<file path="src/rtl/mem_ctrl_if.sv">
// mem_ctrl_if: client and RAM bus bundle for the memory controller.
//
// Request/done semantics: every in_*_flag is a one-cycle request pulse with
// its fields valid in the same cycle; the matching out_*_flag is a one-cycle
// completion pulse, and out_*_data stays valid until the next completion.
// A client never issues a new request before its previous done pulse.
// There is no backpressure towards the clients; the controller queues one
// request per client internally.
//
// Signals
//   in_rob_xbp                      misprediction flush
//   in_fetcher_* / out_fetcher_*    instruction fetch (always 4 bytes)
//   in_lsb_* / out_lsb_*            loads (1/2/4 bytes, signed or unsigned)
//   in_rob_* / out_rob_flag         committed stores (1/2/4 bytes)
//   mem_din, mem_dout, mem_a, mem_wr   byte-wide synchronous RAM port
//   io_buffer_full                  UART output buffer full
//
// Modports: slave = controller side, master = clients + RAM side.
interface mem_ctrl_if #(
  parameter int ADDR_W = 32
);
  logic              in_rob_xbp;
  logic              in_fetcher_flag;
  logic [ADDR_W-1:0] in_fetcher_addr;
  logic              out_fetcher_flag;
  logic [ADDR_W-1:0] out_fetcher_data;
  logic              in_lsb_flag;
  logic [5:0]        in_lsb_size;
  logic              in_lsb_signed;
  logic [ADDR_W-1:0] in_lsb_addr;
  logic              out_lsb_flag;
  logic [ADDR_W-1:0] out_lsb_data;
  logic              in_rob_flag;
  logic [5:0]        in_rob_size;
  logic [ADDR_W-1:0] in_rob_addr;
  logic [ADDR_W-1:0] in_rob_data;
  logic              out_rob_flag;
  logic [7:0]        mem_din;
  logic [7:0]        mem_dout;
  logic [ADDR_W-1:0] mem_a;
  logic              mem_wr;
  logic              io_buffer_full;

  modport slave (
    input  in_rob_xbp,
    input  in_fetcher_flag, in_fetcher_addr,
    output out_fetcher_flag, out_fetcher_data,
    input  in_lsb_flag, in_lsb_size, in_lsb_signed, in_lsb_addr,
    output out_lsb_flag, out_lsb_data,
    input  in_rob_flag, in_rob_size, in_rob_addr, in_rob_data,
    output out_rob_flag,
    input  mem_din,
    output mem_dout, mem_a, mem_wr,
    input  io_buffer_full
  );

  modport master (
    output in_rob_xbp,
    output in_fetcher_flag, in_fetcher_addr,
    input  out_fetcher_flag, out_fetcher_data,
    output in_lsb_flag, in_lsb_size, in_lsb_signed, in_lsb_addr,
    input  out_lsb_flag, out_lsb_data,
    output in_rob_flag, in_rob_size, in_rob_addr, in_rob_data,
    input  out_rob_flag,
    output mem_din,
    input  mem_dout, mem_a, mem_wr,
    output io_buffer_full
  );
endinterface

</file>
<file path="src/rtl/mem_ctrl.sv">
// mem_ctrl: serialises instruction fetch, loads and committed stores onto a
// single-port byte-wide synchronous RAM.
//
// Ports
//   clk        clock
//   rst        asynchronous active-high reset
//   rdy        global enable; low freezes all state and forces mem_wr to 0
//   bus        mem_ctrl_if.slave (client requests/dones, RAM port, UART full)
//   dbg_state  current FSM state (0 IDLE, 1 READ, 2 WRITE)
//
// Each client has one pending slot. In IDLE the controller grants
// store > load > fetch, looking at the slots merged with same-cycle request
// pulses so a request can be granted on the edge it arrives.
module mem_ctrl #(
  parameter int ADDR_W = 32
) (
  input  logic       clk,
  input  logic       rst,
  input  logic       rdy,
  mem_ctrl_if.slave  bus,
  output logic [1:0] dbg_state
);

  typedef enum logic [1:0] {
    IDLE  = 2'd0,
    READ  = 2'd1,
    WRITE = 2'd2
  } state_t;

  localparam logic [ADDR_W-1:0] IO_ADDR_0 = ADDR_W'(32'h0003_0000);
  localparam logic [ADDR_W-1:0] IO_ADDR_1 = ADDR_W'(32'h0003_0004);

  state_t            state;
  logic [2:0]        cnt;

  // pending slots
  logic              f_v;
  logic [ADDR_W-1:0] f_addr;
  logic              l_v;
  logic [5:0]        l_size;
  logic              l_signed;
  logic [ADDR_W-1:0] l_addr;
  logic              s_v;
  logic [5:0]        s_size;
  logic [ADDR_W-1:0] s_addr;
  logic [ADDR_W-1:0] s_data;

  // active transaction
  logic              a_is_fetch;
  logic              a_signed;
  logic [2:0]        a_len;
  logic [ADDR_W-1:0] a_addr;
  logic [ADDR_W-1:0] a_data;
  logic [ADDR_W-1:0] rd_buf;

  // registered outputs
  logic              f_done;
  logic [ADDR_W-1:0] f_data_q;
  logic              l_done;
  logic [ADDR_W-1:0] l_data_q;
  logic              s_done;
  logic [ADDR_W-1:0] mem_a_q;
  logic [7:0]        mem_dout_q;
  logic              wr_q;

  logic              f_pend, l_pend, s_pend;
  logic [ADDR_W-1:0] f_addr_e, l_addr_e, s_addr_e, s_data_e;
  logic [5:0]        l_size_e, s_size_e;
  logic              l_signed_e;
  logic              g_f, g_l, g_s;
  logic [1:0]        cap_idx;
  logic [ADDR_W-1:0] rd_next;
  logic [ADDR_W-1:0] ld_ext;
  logic [ADDR_W-1:0] cur_addr;
  logic              io_stall;

  // Slots merged with this cycle's pulses. A flush kills fetch/load requests,
  // including one arriving in the same cycle; stores are already committed.
  always_comb begin
    f_pend     = (f_v | bus.in_fetcher_flag) & ~bus.in_rob_xbp;
    l_pend     = (l_v | bus.in_lsb_flag) & ~bus.in_rob_xbp;
    s_pend     = s_v | bus.in_rob_flag;
    f_addr_e   = bus.in_fetcher_flag ? bus.in_fetcher_addr : f_addr;
    l_addr_e   = bus.in_lsb_flag ? bus.in_lsb_addr : l_addr;
    l_size_e   = bus.in_lsb_flag ? bus.in_lsb_size : l_size;
    l_signed_e = bus.in_lsb_flag ? bus.in_lsb_signed : l_signed;
    s_addr_e   = bus.in_rob_flag ? bus.in_rob_addr : s_addr;
    s_size_e   = bus.in_rob_flag ? bus.in_rob_size : s_size;
    s_data_e   = bus.in_rob_flag ? bus.in_rob_data : s_data;
    g_s        = (state == IDLE) && s_pend;
    g_l        = (state == IDLE) && !s_pend && l_pend;
    g_f        = (state == IDLE) && !s_pend && !l_pend && f_pend;
  end

  // In READ, cnt = k issues address k (k < N); the RAM returns that byte one
  // cycle later, so it is captured when cnt = k + 2. The last capture happens
  // at cnt = N + 1, together with the done pulse.
  always_comb begin
    cap_idx = 2'(cnt - 3'd2);
    rd_next = rd_buf;
    if (cnt >= 3'd2) rd_next[{cap_idx, 3'b000} +: 8] = bus.mem_din;
    ld_ext = rd_next;
    if (a_len == 3'd1) begin
      ld_ext = a_signed ? {{(ADDR_W-8){rd_next[7]}}, rd_next[7:0]}
                        : {{(ADDR_W-8){1'b0}}, rd_next[7:0]};
    end else if (a_len == 3'd2) begin
      ld_ext = a_signed ? {{(ADDR_W-16){rd_next[15]}}, rd_next[15:0]}
                        : {{(ADDR_W-16){1'b0}}, rd_next[15:0]};
    end
    cur_addr = a_addr + ADDR_W'(cnt);   // wraps modulo 2^ADDR_W
    io_stall = ((a_addr == IO_ADDR_0) || (a_addr == IO_ADDR_1)) && bus.io_buffer_full;
  end

  always_ff @(posedge clk or posedge rst) begin
    if (rst) begin
      state      <= IDLE;
      cnt        <= '0;
      f_v        <= 1'b0;
      f_addr     <= '0;
      l_v        <= 1'b0;
      l_size     <= '0;
      l_signed   <= 1'b0;
      l_addr     <= '0;
      s_v        <= 1'b0;
      s_size     <= '0;
      s_addr     <= '0;
      s_data     <= '0;
      a_is_fetch <= 1'b0;
      a_signed   <= 1'b0;
      a_len      <= '0;
      a_addr     <= '0;
      a_data     <= '0;
      rd_buf     <= '0;
      f_done     <= 1'b0;
      f_data_q   <= '0;
      l_done     <= 1'b0;
      l_data_q   <= '0;
      s_done     <= 1'b0;
      mem_a_q    <= '0;
      mem_dout_q <= '0;
      wr_q       <= 1'b0;
    end else if (rdy) begin
      f_done <= 1'b0;
      l_done <= 1'b0;
      s_done <= 1'b0;

      if (bus.in_fetcher_flag) f_addr <= bus.in_fetcher_addr;
      if (bus.in_lsb_flag) begin
        l_addr   <= bus.in_lsb_addr;
        l_size   <= bus.in_lsb_size;
        l_signed <= bus.in_lsb_signed;
      end
      if (bus.in_rob_flag) begin
        s_addr <= bus.in_rob_addr;
        s_size <= bus.in_rob_size;
        s_data <= bus.in_rob_data;
      end
      f_v <= f_pend & ~g_f;
      l_v <= l_pend & ~g_l;
      s_v <= s_pend & ~g_s;

      case (state)
        IDLE: begin
          wr_q <= 1'b0;
          cnt  <= '0;
          if (g_s) begin
            state  <= WRITE;
            a_addr <= s_addr_e;
            a_len  <= s_size_e[2:0];
            a_data <= s_data_e;
          end else if (g_l) begin
            state      <= READ;
            a_is_fetch <= 1'b0;
            a_addr     <= l_addr_e;
            a_len      <= l_size_e[2:0];
            a_signed   <= l_signed_e;
            rd_buf     <= '0;
          end else if (g_f) begin
            state      <= READ;
            a_is_fetch <= 1'b1;
            a_addr     <= f_addr_e;
            a_len      <= 3'd4;
            a_signed   <= 1'b0;
            rd_buf     <= '0;
          end
        end

        READ: begin
          if (bus.in_rob_xbp) begin
            state <= IDLE;   // abort silently, no done pulse
          end else begin
            if (cnt < a_len) mem_a_q <= cur_addr;
            rd_buf <= rd_next;
            cnt    <= cnt + 3'd1;
            if (cnt == a_len + 3'd1) begin
              state <= IDLE;
              if (a_is_fetch) begin
                f_done   <= 1'b1;
                f_data_q <= rd_next;
              end else begin
                l_done   <= 1'b1;
                l_data_q <= ld_ext;
              end
            end
          end
        end

        WRITE: begin
          if (cnt == a_len) begin
            wr_q   <= 1'b0;
            s_done <= 1'b1;
            state  <= IDLE;
          end else if (io_stall) begin
            wr_q <= 1'b0;    // hold k until the UART buffer drains
          end else begin
            mem_a_q    <= cur_addr;
            mem_dout_q <= a_data[{cnt[1:0], 3'b000} +: 8];
            wr_q       <= 1'b1;
            cnt        <= cnt + 3'd1;
          end
        end

        default: state <= IDLE;
      endcase
    end
  end

  assign bus.out_fetcher_flag = f_done;
  assign bus.out_fetcher_data = f_data_q;
  assign bus.out_lsb_flag     = l_done;
  assign bus.out_lsb_data     = l_data_q;
  assign bus.out_rob_flag     = s_done;
  assign bus.mem_a            = mem_a_q;
  assign bus.mem_dout         = mem_dout_q;
  assign bus.mem_wr           = wr_q & rdy;
  assign dbg_state            = state;

endmodule

</file>
<file path="src/flat_wrapper.sv">
// flat-port wrapper written by rule: the top's interface ports become plain ports
module mem_ctrl_flat 
#(
  parameter int ADDR_W = 32
)
  (clk, rst, rdy, dbg_state, bus_in_rob_xbp, bus_in_fetcher_flag, bus_in_fetcher_addr, bus_out_fetcher_flag, bus_out_fetcher_data, bus_in_lsb_flag, bus_in_lsb_size, bus_in_lsb_signed, bus_in_lsb_addr, bus_out_lsb_flag, bus_out_lsb_data, bus_in_rob_flag, bus_in_rob_size, bus_in_rob_addr, bus_in_rob_data, bus_out_rob_flag, bus_mem_din, bus_mem_dout, bus_mem_a, bus_mem_wr, bus_io_buffer_full);
  mem_ctrl_if #(.ADDR_W(ADDR_W)) bus_i ();
  input  logic clk;
  input  logic rst;
  input  logic rdy;
  output logic [1:0] dbg_state;
  input wire logic [$bits(bus_i.in_rob_xbp)-1:0] bus_in_rob_xbp;
  input wire logic [$bits(bus_i.in_fetcher_flag)-1:0] bus_in_fetcher_flag;
  input wire logic [$bits(bus_i.in_fetcher_addr)-1:0] bus_in_fetcher_addr;
  output wire logic [$bits(bus_i.out_fetcher_flag)-1:0] bus_out_fetcher_flag;
  output wire logic [$bits(bus_i.out_fetcher_data)-1:0] bus_out_fetcher_data;
  input wire logic [$bits(bus_i.in_lsb_flag)-1:0] bus_in_lsb_flag;
  input wire logic [$bits(bus_i.in_lsb_size)-1:0] bus_in_lsb_size;
  input wire logic [$bits(bus_i.in_lsb_signed)-1:0] bus_in_lsb_signed;
  input wire logic [$bits(bus_i.in_lsb_addr)-1:0] bus_in_lsb_addr;
  output wire logic [$bits(bus_i.out_lsb_flag)-1:0] bus_out_lsb_flag;
  output wire logic [$bits(bus_i.out_lsb_data)-1:0] bus_out_lsb_data;
  input wire logic [$bits(bus_i.in_rob_flag)-1:0] bus_in_rob_flag;
  input wire logic [$bits(bus_i.in_rob_size)-1:0] bus_in_rob_size;
  input wire logic [$bits(bus_i.in_rob_addr)-1:0] bus_in_rob_addr;
  input wire logic [$bits(bus_i.in_rob_data)-1:0] bus_in_rob_data;
  output wire logic [$bits(bus_i.out_rob_flag)-1:0] bus_out_rob_flag;
  input wire logic [$bits(bus_i.mem_din)-1:0] bus_mem_din;
  output wire logic [$bits(bus_i.mem_dout)-1:0] bus_mem_dout;
  output wire logic [$bits(bus_i.mem_a)-1:0] bus_mem_a;
  output wire logic [$bits(bus_i.mem_wr)-1:0] bus_mem_wr;
  input wire logic [$bits(bus_i.io_buffer_full)-1:0] bus_io_buffer_full;
  assign bus_i.in_rob_xbp = bus_in_rob_xbp;
  assign bus_i.in_fetcher_flag = bus_in_fetcher_flag;
  assign bus_i.in_fetcher_addr = bus_in_fetcher_addr;
  assign bus_out_fetcher_flag = bus_i.out_fetcher_flag;
  assign bus_out_fetcher_data = bus_i.out_fetcher_data;
  assign bus_i.in_lsb_flag = bus_in_lsb_flag;
  assign bus_i.in_lsb_size = bus_in_lsb_size;
  assign bus_i.in_lsb_signed = bus_in_lsb_signed;
  assign bus_i.in_lsb_addr = bus_in_lsb_addr;
  assign bus_out_lsb_flag = bus_i.out_lsb_flag;
  assign bus_out_lsb_data = bus_i.out_lsb_data;
  assign bus_i.in_rob_flag = bus_in_rob_flag;
  assign bus_i.in_rob_size = bus_in_rob_size;
  assign bus_i.in_rob_addr = bus_in_rob_addr;
  assign bus_i.in_rob_data = bus_in_rob_data;
  assign bus_out_rob_flag = bus_i.out_rob_flag;
  assign bus_i.mem_din = bus_mem_din;
  assign bus_mem_dout = bus_i.mem_dout;
  assign bus_mem_a = bus_i.mem_a;
  assign bus_mem_wr = bus_i.mem_wr;
  assign bus_i.io_buffer_full = bus_io_buffer_full;
  mem_ctrl #(.ADDR_W(ADDR_W)) u_core (.clk(clk), .rst(rst), .rdy(rdy), .bus(bus_i), .dbg_state(dbg_state));
endmodule
</file>
<file path="config.mk">
export PLATFORM = ihp-sg13g2
export DESIGN_NAME = mem_ctrl_flat
export DESIGN_NICKNAME = d
export VERILOG_FILES = /design/src/rtl/mem_ctrl_if.sv /design/src/rtl/mem_ctrl.sv /design/src/flat_wrapper.sv
export SDC_FILE = /design/constraint.sdc
export NUM_CORES = 1
export LEC_CHECK = 0
export ABC_AREA = 1
export BUFFER_PORTS_ARGS = -buffer_cell sg13g2_buf_4
export CORE_MARGIN = 24
export CORE_UTILIZATION = 62
export CTS_CLUSTER_DIAMETER = 200
export CTS_CLUSTER_SIZE = 4
export DETAILED_ROUTE_END_ITERATION = 10
export PLACE_DENSITY_LB_ADDON = 0.25
export SLEW_MARGIN = 20
export SYNTH_ARGS = -nofsm -noshare
export SYNTH_HDL_FRONTEND = slang
export SYNTH_SLANG_ARGS = --single-unit
export TNS_END_PERCENT = 20
</file>
<file path="constraint.sdc">
create_clock -name clk -period 14.3 [get_ports clk]
set_clock_uncertainty 0.2 [all_clocks]
set_input_delay 1.43 -clock clk [delete_from_list [all_inputs] [get_ports clk]]
set_output_delay 1.43 -clock clk [all_outputs]
set_load 0.01 [all_outputs]
</file>
==> results of run 1 <==
==> cell type report <==
class / count / area [sq um] / area share
sequential: 352 / 17200 / 0.423
inverter: 204 / 1110 / 0.0274
timing repair buffer: 495 / 5480 / 0.135
multi-input combinational: 1314 / 11800 / 0.289
clock buffer: 113 / 5100 / 0.125
==> cell usage after synthesis (17+ instances only) <==
library cell,count,area share
mux2_1,42,0.024
buf_1,146,0.034
nand2_1,210,0.049
dfrbpq_1,352,0.55
nor2_1,255,0.059
a21oi_1,288,0.083
a22oi_1,20,0.0069
inv_1,202,0.035
o21ai_1,300,0.087
nand3b_1,17,0.0069
nand3_1,32,0.0093
nand2b_1,75,0.022
==> through the flow <==
stage,power [W],worst slack (ns),util
2_1_floorplan,0.00229,6.53,-
3_3_place_gp,0.00259,10.46,0.723
3_5_place_dp,0.00263,10.41,0.723
4_1_cts,0.00419,10.78,0.827
5_1_grt,0.00434,10.45,0.827
6_report,0.00420,10.66,0.827
==> power groups by stage <==
stage / combinational, W / sequential (W) / clock [W]
after global routing: 0.000920 / 0.00184 / 0.00158
after global placement: 0.000777 / 0.00181 / 0
after floorplan: 0.000459 / 0.00183 / 0
after CTS: 0.000833 / 0.00182 / 0.00154
final: 0.000838 / 0.00182 / 0.00154
after detailed placement: 0.000806 / 0.00182 / 0
==> worst max-delay path by stage <==
stage / from / end / slack, ns / depth (start not counted)
2_1_floorplan: rst / u_core.a_addr[0] / 6.53 / 1
3_3_place_gp: bus_in_rob_flag / u_core.a_addr[29] / 10.46 / 14
3_5_place_dp: bus_in_rob_flag / u_core.a_addr[29] / 10.41 / 14
4_1_cts: bus_in_rob_flag / u_core.a_addr[25] / 10.78 / 14
5_1_grt: bus_in_rob_flag / u_core.a_addr[25] / 10.45 / 14
6_report: bus_in_rob_flag / u_core.a_addr[25] / 10.66 / 14
==> metal layers <==
| metal | GRT usage | share of wire |
|---|---|---|
| Metal4 | 0.0104 | 0.066 |
| Metal5 | 0 | 0.00013 |
| Metal3 | 0.207 | 0.44 |
| Metal2 | 0.333 | 0.50 |
==> cell families after synthesis <==
family / count (synthesis) / share of synthesized area
buffers and inverters: 359 / 0.0741
flip-flops: 352 / 0.550
AND/OR/NAND/NOR: 630 / 0.159
AO/OA/AOI/OAI: 629 / 0.186
XOR/XNOR: 13 / 0.00602
multiplexers: 42 / 0.0243
==> critical path: cells and delay by family <==
kind,cells,cell delay [ns]
AOI/OAI and AO/OA,1,0.05
buffers and inverters,7,1.19
and+or+nand+nor,6,1.01
==> qor.csv, run 1 <==
metric,value,unit
leakagePower,942,nW
intPower,0.00318,W
die_area,74500,sq um
fin_hold_ws,0.0897,ns
grt_max_degree,17,
metal4_length,5040,um
crit_top_cell,buf_1,
synth.cell_area,31400,sq um
drc,0,
ff2ff_setup_slack,11.01,ns
final_hold_viol_count,0,
placed_cells,2365,
mostFrequentLayoutCell,dfrbpq_1,
max_cap_violations,0,
netSwitchingPower,0.00102,W
path_class,primary input to flop,
critical_path_required,14.36,ns
cts.hold.buffers_added,0,
timing_max_transition_violations_final,0,
post_drt_wl_per_cell,31.0,um
via_count,16300,
final_cell_mix,"dfrbpq_1, o21ai_1, a21oi_1",
cts_resized,0,
cts_tree,done,
min_to,u_core.bus.mem_a[7],
wl,76700,um
ir_drop,1770,uV
start_kind,primary input,
hold_class,flop to flop,
post-route-min-period,3.64,ns
synth_seq_cells,352,
setup_viol,0,
drtPass1Iterations,5,
area_growth,29.9,%
violations,max-fanout violations,
tightest_slew,0.358,ns
min_period_over_period,0.255,
swShare,0.242,
wl_metal2,38200,um
fp.coreArea,49300,sq um
post-cts-setup-buffers,0,
drt-initial-drc-count,1335,
min_from,u_core.bus.mem_a[7],
initial_core_util,0.637,
ant_nets,0,
vias_per_cell,6.56,
grt_use_total,0.134,
rsz0062_at_grt,false,
clk_pin_slew,0.02,ns
pin_count,267,
grt_pass1_wl,116000,um
path_cells,"buf_4, buf_1, nor3_1, nand2_1, inv_1, nor2_1, nor2_1, nor2_1, inv_1, buf_1, buf_1, buf_1, nand2_1, o21ai_1",
syn_inst,2025,
ys_types,28,
ys_seq_area_frac,0.550,
grt_pass1_vias,16000,
endpoint_kind,flop,
grt_overflow,0,
fp.dieH,273,um
final_cell_area,40700,sq um
numPortBuffers,260,
antenna_found_initial,0,
p_clk_frac,0.367,
antenna-diode-count,0,
post-dp-hpwl,57100,um
rows,58,
slowest_stage,nand2_1,
slew_headroom,0.857,
fp.dieW,273,um
crit_fanout,8,
max_stage_delay,0.26,ns
cts.sinks,352,
fillers,1685,
hold_path_depth,2,
r2r-end,u_core.bus.mem_a[31],
root_buffer,buf_8,
nets,2629,
finalSetupTns,0,ns
synth_warnings,1,
tapCellCount,0,
cts_buffer_depth,3,
fmax,0.274,GHz
status,"complete, but fails checks",
arrival,3.71,ns
metal3_wirelength,33500,um
placed_cell_area,35600,sq um
cts_made_buffers,105,
cts_max_level,4,
synth.avg_cell_area,15.5,sq um
power_frac_comb,0.200,
final_cells,2478,
pwr_density_cell,103,nW/um^2
synth_ff_type,dfrbpq_1,
r2r_cells,16,
drv_fanout,1,
place_congestion,0.554,
syn_nets,2182,
clk_latency,0.41,ns
p_seq_frac,0.433,
drive_gt1_frac,0.155,
r2r_start,u_core.cnt[0],
Note: power is estimated with default switching activity, not from simulation.
==> inputs of run 2 (changes only) <==
--- a/config.mk
+++ b/config.mk
@@ -8,7 +8,7 @@
 export ABC_AREA = 1
 export BUFFER_PORTS_ARGS = -buffer_cell sg13g2_buf_4
 export CORE_MARGIN = 24
-export CORE_UTILIZATION = 62
+export CORE_UTILIZATION = 52
 export CTS_CLUSTER_DIAMETER = 200
 export CTS_CLUSTER_SIZE = 4
 export DETAILED_ROUTE_END_ITERATION = 10
==> constraint.sdc (replaced) <==
create_clock -name clk -period 2.9 [get_ports clk]
set_clock_uncertainty 0.2 [all_clocks]
set_input_delay 0.29 -clock clk [delete_from_list [all_inputs] [get_ports clk]]
set_output_delay 0.29 -clock clk [all_outputs]
set_load 0.01 [all_outputs]
==> run 2 against run 1 <==
Against the previous run:
- the run still ends with max-fanout violations unresolved
- final cell count up 6.3%
- highest routed layer unchanged
- sequential power rose to 4.9 times the previous value
- register-to-register slack worse by 11 ns
- core utilization down 10 points
- largest cell class unchanged
- worst hold slack worse by 0.067 ns
- power rose to 4.9 times the previous value
- global-route usage down 1.8 points
==> qor.csv, run 2 (same netlist as run 1, synthesis figures left out) <==
metric,value,unit,change
status,"complete, but fails checks",,
post-dp-hpwl,58200,um,+1.8%
die_area,86200,sq um,+16%
finalSetupTns,0,ns,unchanged
fp.dieW,294,um,+7.6%
metal4_length,3960,um,-21%
rows,64,,+10%
post_drt_wl_per_cell,29.5,um,-4.7%
place_congestion,0.560,,+1.1%
drv_fanout,1,,unchanged
tapCellCount,0,,unchanged
area_growth,37.3,%,
drtPass1Iterations,7,,+2
leakagePower,1450,nW,+53%
cts_made_buffers,105,,unchanged
pin_count,267,,unchanged
path_class,flop to flop,,
grt_pass1_wl,117000,um,+0.62%
fp.dieH,294,um,+7.6%
cts.sinks,352,,unchanged
violations,max-fanout violations,,
max_cap_violations,0,,unchanged
slowest_stage,dfrbpq_2,,
ant_nets,0,,unchanged
tightest_slew,0.433,ns,+0.0751 ns
pwr_density_cell,482,nW/um^2,+370%
wl_metal2,39100,um,+2.3%
crit_fanout,8,,unchanged
rsz0062_at_grt,false,,
post-route-min-period,2.69,ns,
antenna_found_initial,0,,unchanged
path_cells,"nand2_2, o21ai_1, nand2_2, nand2_2, nand4_1, nor3_2, nand4_1, nor3_2, nand4_1, nor3_2, nand4_1, nor3_2, nand3_1, nand2_2, nand3_1, nand2_1",,
vias_per_cell,6.19,,-5.8%
fmax,0.372,GHz,
grt_overflow,0,,unchanged
fp.coreArea,59300,sq um,+20%
grt_use_total,0.116,,-0.0176
final_cell_mix,"dfrbpq_1, o21ai_1, a21oi_1",,
placed_cell_area,35800,sq um,+0.43%
slew_headroom,0.827,,-0.0300
grt_pass1_vias,16200,,+1.6%
cts_buffer_depth,3,,unchanged
drt-initial-drc-count,1157,,-13%
hold_class,primary input to flop,,
fin_hold_ws,0.0223,ns,-0.0674 ns
ir_drop,14700,uV,+730%
topRoutingLayerUsed,Metal5,,
final_hold_viol_count,0,,unchanged
preCtsSetupSlack,0.188,ns,-10.23 ns
root_buffer,buf_8,,
clk_latency,0.40,ns,about the same
drc,0,,unchanged
clk_pin_slew,0.02,ns,about the same
final_cell_area,43100,sq um,+5.7%
cts_max_level,4,,unchanged
metal3_wirelength,34700,um,+3.6%
arrival,2.77,ns,-0.94 ns
start_kind,flop,,
via_count,16300,,+0.17%
p_total,0.0207,W,+390%
setup_viol,0,,unchanged
numPortBuffers,260,,unchanged
drive_gt1_frac,0.150,,-0.00578
antenna-diode-count,0,,unchanged
grt_max_degree,17,,unchanged
mostFrequentLayoutCell,dfrbpq_1,,
endpoint_kind,flop,,
wl,77800,um,+1.3%
min_period_over_period,0.926,,
cts_tree,done,,
nets,2785,,+5.9%
timing_max_transition_violations_final,0,,unchanged
max_stage_delay,0.23,ns,-0.03 ns
critical_path_required,2.98,ns,-11.38 ns
initial_core_util,0.528,,-0.108
fin_ws,0.213,ns,-10.44 ns
[run 2: changes by cell type in the layout (fill, tap and decap cells not counted)]
cell,delta
dlygate4sd3_1,+130
buf_1,+19
buf_2,+6
buf_4,+1
dfrbpq_1,-1
dfrbpq_2,+1
inv_1,-1
inv_4,+1
[run 2: path summary, 6_finish.rpt]
path                                     start                    to  slack [ns]  cells past startpoint
max                              u_core.cnt[0]  u_core.bus.mem_a[31]        0.21                     16
min                        bus_in_lsb_addr[12]     u_core.l_addr[12]        0.02                      4
max reg2reg                      u_core.cnt[0]  u_core.bus.mem_a[31]        0.21                     16
max in group asynchronous                  rst  u_core.bus.mem_a[23]        1.68                      6
min reg2reg                  u_core.s_addr[22]     u_core.s_addr[22]        0.09                      2
min in group asynchronous                  rst     u_core.s_addr[19]        0.10                      3
[run 2: worst max-delay path: cells and delay by family (launching register included)]
kind / cells / cell delay [ns]
flops: 1 / 0.23
compound gates: 1 / 0.14
simple gates: 15 / 2.00
[run 2: final cells by class]
type | instances | area, sq um
Timing Repair Buffer | 651 | 7810
Fill cell | 2478 | 16300
Multi-Input combinational cell | 1314 | 11800
Sequential cell | 352 | 17200
Clock buffer | 113 | 5100
Inverter | 204 | 1120
[run 2: power by group]
group          internal, W  total, W  switching, W
clock network      0.00560   0.00760       0.00200
logic              0.00177   0.00418       0.00241
registers          0.00842   0.00897      0.000544
total               0.0158    0.0207       0.00495
[run 2: repair_timing]
action	in CTS	in global routing
gates resized for setup	0	1
hold buffers	130	0
setup endpoints to repair	0	5
setup buffers	0	8
hold endpoints to repair	159	0
[run 2: per-stage QoR]
step | utilization | instances
6_report | 0.726 | 2634
3_5_place_dp | 0.603 | 2383
5_1_grt | 0.726 | 2634
2_1_floorplan | - | 2025
4_1_cts | 0.725 | 2626
3_3_place_gp | 0.603 | 2383
[run 2: per-layer routing]
layer,global-route usage,up-vias
Metal3,0.185,507
Metal2,0.286,7604
Metal5,0,-
Metal4,0.00535,2
Metal1,-,8180
==> inputs of run 3 (changes only) <==
--- a/config.mk
+++ b/config.mk
@@ -13,6 +13,7 @@
 export CTS_CLUSTER_SIZE = 4
 export DETAILED_ROUTE_END_ITERATION = 10
 export PLACE_DENSITY_LB_ADDON = 0.25
+export RECOVER_POWER = 50
 export SLEW_MARGIN = 20
 export SYNTH_ARGS = -nofsm -noshare
 export SYNTH_HDL_FRONTEND = slang
==> run 3 against run 2 <==
Against the previous run:
- the run still ends with max-fanout violations unresolved
- combinational power barely moved
- final cell count stayed put
- critical path depth is the same
- setup slack got worse by 0.0072 ns
- critical endpoint unchanged
- largest cell class unchanged
- largest power group unchanged
- highest routed layer unchanged
==> qor.csv, run 3 (same netlist as run 1, synthesis figures left out) <==
metric,value,unit,change
pin_count,267,,unchanged
tapCellCount,0,,unchanged
drtPass1Iterations,5,,-2
power_frac_comb,0.201,,about the same
grt_use_total,0.116,,unchanged
fmax,0.371,GHz,-0.27%
place_congestion,0.560,,unchanged
grt_pass1_wl,117000,um,unchanged
drive_gt1_frac,0.144,,-0.00532
drc,0,,unchanged
drt-initial-drc-count,1193,,+3.1%
tightest_slew,0.443,ns,+0.0101 ns
final_cell_mix,"dfrbpq_1, o21ai_1, a21oi_1",,
slowest_stage,dfrbpq_2,,
final_hold_viol_count,0,,unchanged
fp.dieW,294,um,unchanged
root_buffer,buf_8,,
antenna-diode-count,0,,unchanged
path_class,flop to flop,,
placed_cell_area,35800,sq um,unchanged
max_stage_delay,0.23,ns,about the same
ant_nets,0,,unchanged
cts_made_buffers,105,,unchanged
timing_max_transition_violations_final,0,,unchanged
fp.dieH,294,um,unchanged
violations,max-fanout violations,,
die_area,86200,sq um,unchanged
endpoint_kind,flop,,
status,"complete, but fails checks",,
max_cap_violations,0,,unchanged
grt_overflow,0,,unchanged
setup_viol,0,,unchanged
finalSetupTns,0,ns,unchanged
wl,77800,um,about the same
post-route-min-period,2.69,ns,+0.00716 ns
drv_fanout,1,,unchanged
numPortBuffers,260,,unchanged
fillers,2487,,+0.36%
min_period_over_period,0.929,,+0.00247
pwr_density_cell,482,nW/um^2,about the same
vias_per_cell,6.19,,about the same
area_growth,37.1,%,
fp.coreArea,59300,sq um,unchanged
clk_latency,0.40,ns,about the same
hold_path_depth,4,,unchanged
path_cells,"nand2_2, o21ai_1, nand2_2, nand2_2, nand4_1, nor3_2, nand4_1, nor3_2, nand4_1, nor3_2, nand4_1, nor3_2, nand3_1, nand2_2, nand3_1, nand2_1",,
final_cell_area,43000,sq um,-0.17%
rows,64,,unchanged
initial_core_util,0.528,,unchanged
intPower,0.0158,W,-0.10%
grt_pass1_vias,16200,,unchanged
critical_path_required,2.98,ns,about the same
min_to,u_core.l_addr[12],,
swShare,0.239,,about the same
r2r-end,u_core.bus.mem_a[31],,
rsz0062_at_grt,false,,
grt_max_degree,17,,unchanged
r2r_start,u_core.cnt[0],,
nets,2785,,unchanged
ff2ff_setup_slack,0.21,ns,about the same
start_kind,flop,,
arrival,2.77,ns,about the same
ir_drop,14600,uV,-0.14%
cts_max_level,4,,unchanged
hold_class,primary input to flop,,
via_count,16300,,+0.012%
crit_fanout,8,,unchanged
p_total,0.0207,W,-0.10%
slew_headroom,0.823,,-0.00404
leakagePower,1450,nW,about the same
cts_tree,done,,
p_seq_frac,0.432,,about the same
min_from,bus_in_lsb_addr[12],,
post_drt_wl_per_cell,29.5,um,about the same
p_clk_frac,0.367,,about the same
mostFrequentLayoutCell,dfrbpq_1,,
cts_buffer_depth,3,,unchanged
clk_pin_slew,0.02,ns,about the same
antenna_found_initial,0,,unchanged
r2r_cells,16,,unchanged
cts.sinks,352,,unchanged
netSwitchingPower,0.00495,W,-0.11%
fin_hold_ws,0.0443,ns,+0.0221 ns
post-dp-hpwl,58200,um,unchanged
## run 3: cell count changes in the layout (fill, tap and decap cells not counted)
cell,delta
buf_2,-1
buf_1,+10
inv_4,-1
dlygate4sd2_1,+3
buf_4,-12
inv_1,+1
## run 3: worst max-delay path, delay by kind of cell, from the launching register on
| kind | cells | cell delay (ns) |
|---|---|---|
| DFF | 1 | 0.23 |
| AOI/OAI and AO/OA | 1 | 0.14 |
| and+or+nand+nor | 15 | 2.00 |
## run 3: worst max-delay path by stage
stage                       start                   end  slack (ns)  cells after the start
finish              u_core.cnt[0]  u_core.bus.mem_a[31]        0.21                     16
global route        u_core.cnt[0]  u_core.bus.mem_a[30]        0.03                     16
CTS                 u_core.cnt[0]  u_core.bus.mem_a[30]        0.14                     16
detailed placement  u_core.cnt[0]  u_core.bus.mem_a[30]        0.19                     16
global placement    u_core.cnt[0]  u_core.bus.mem_a[30]        0.25                     16
floorplan           u_core.cnt[0]  u_core.bus.mem_a[31]        0.50                     21
## run 3: what timing repair did
item | in CTS | in global routing
setup endpoints to repair | 0 | 5
hold endpoints to repair | 159 | 0
resized for setup | 0 | 1
setup buffers | 0 | 8
hold buffers | 130 | 0
## run 3: stage by stage
stage                     setup WS, ns   util  std cells
after detailed placement         0.188  0.603       2383
after global routing            0.0269  0.724       2634
after CTS                        0.140  0.725       2626
final                            0.206  0.724       2634
after floorplan                  0.499      -       2025
after global placement           0.251  0.603       2383
## run 3: layout make-up
cell class	count	area, sq um	area share
clock buffers	113	5100	0.119
multi-input cells	1314	11800	0.274
inverters	204	1110	0.0259
repair buffers	651	7740	0.180
flip-flops and latches	352	17200	0.401
## run 3: power by group through the flow
| stage | registers (W) | clock network, W | logic (W) |
|---|---|---|---|
| after detailed placement | 0.00898 | 0 | 0.00399 |
| final | 0.00896 | 0.00760 | 0.00416 |
| after CTS | 0.00897 | 0.00760 | 0.00418 |
| after floorplan | 0.00892 | 0 | 0.00226 |
| after global placement | 0.00896 | 0 | 0.00389 |
| after global routing | 0.00906 | 0.00782 | 0.00461 |
## run 3: routing by layer
metal	part of all wire	track usage	wire [um]	up-vias
Metal2	0.51	0.286	39300	7623
Metal4	0.048	0.00535	3700	7
Metal5	0.00078	0	61	-
Metal1	-	-	-	8173
Metal3	0.45	0.185	34700	492
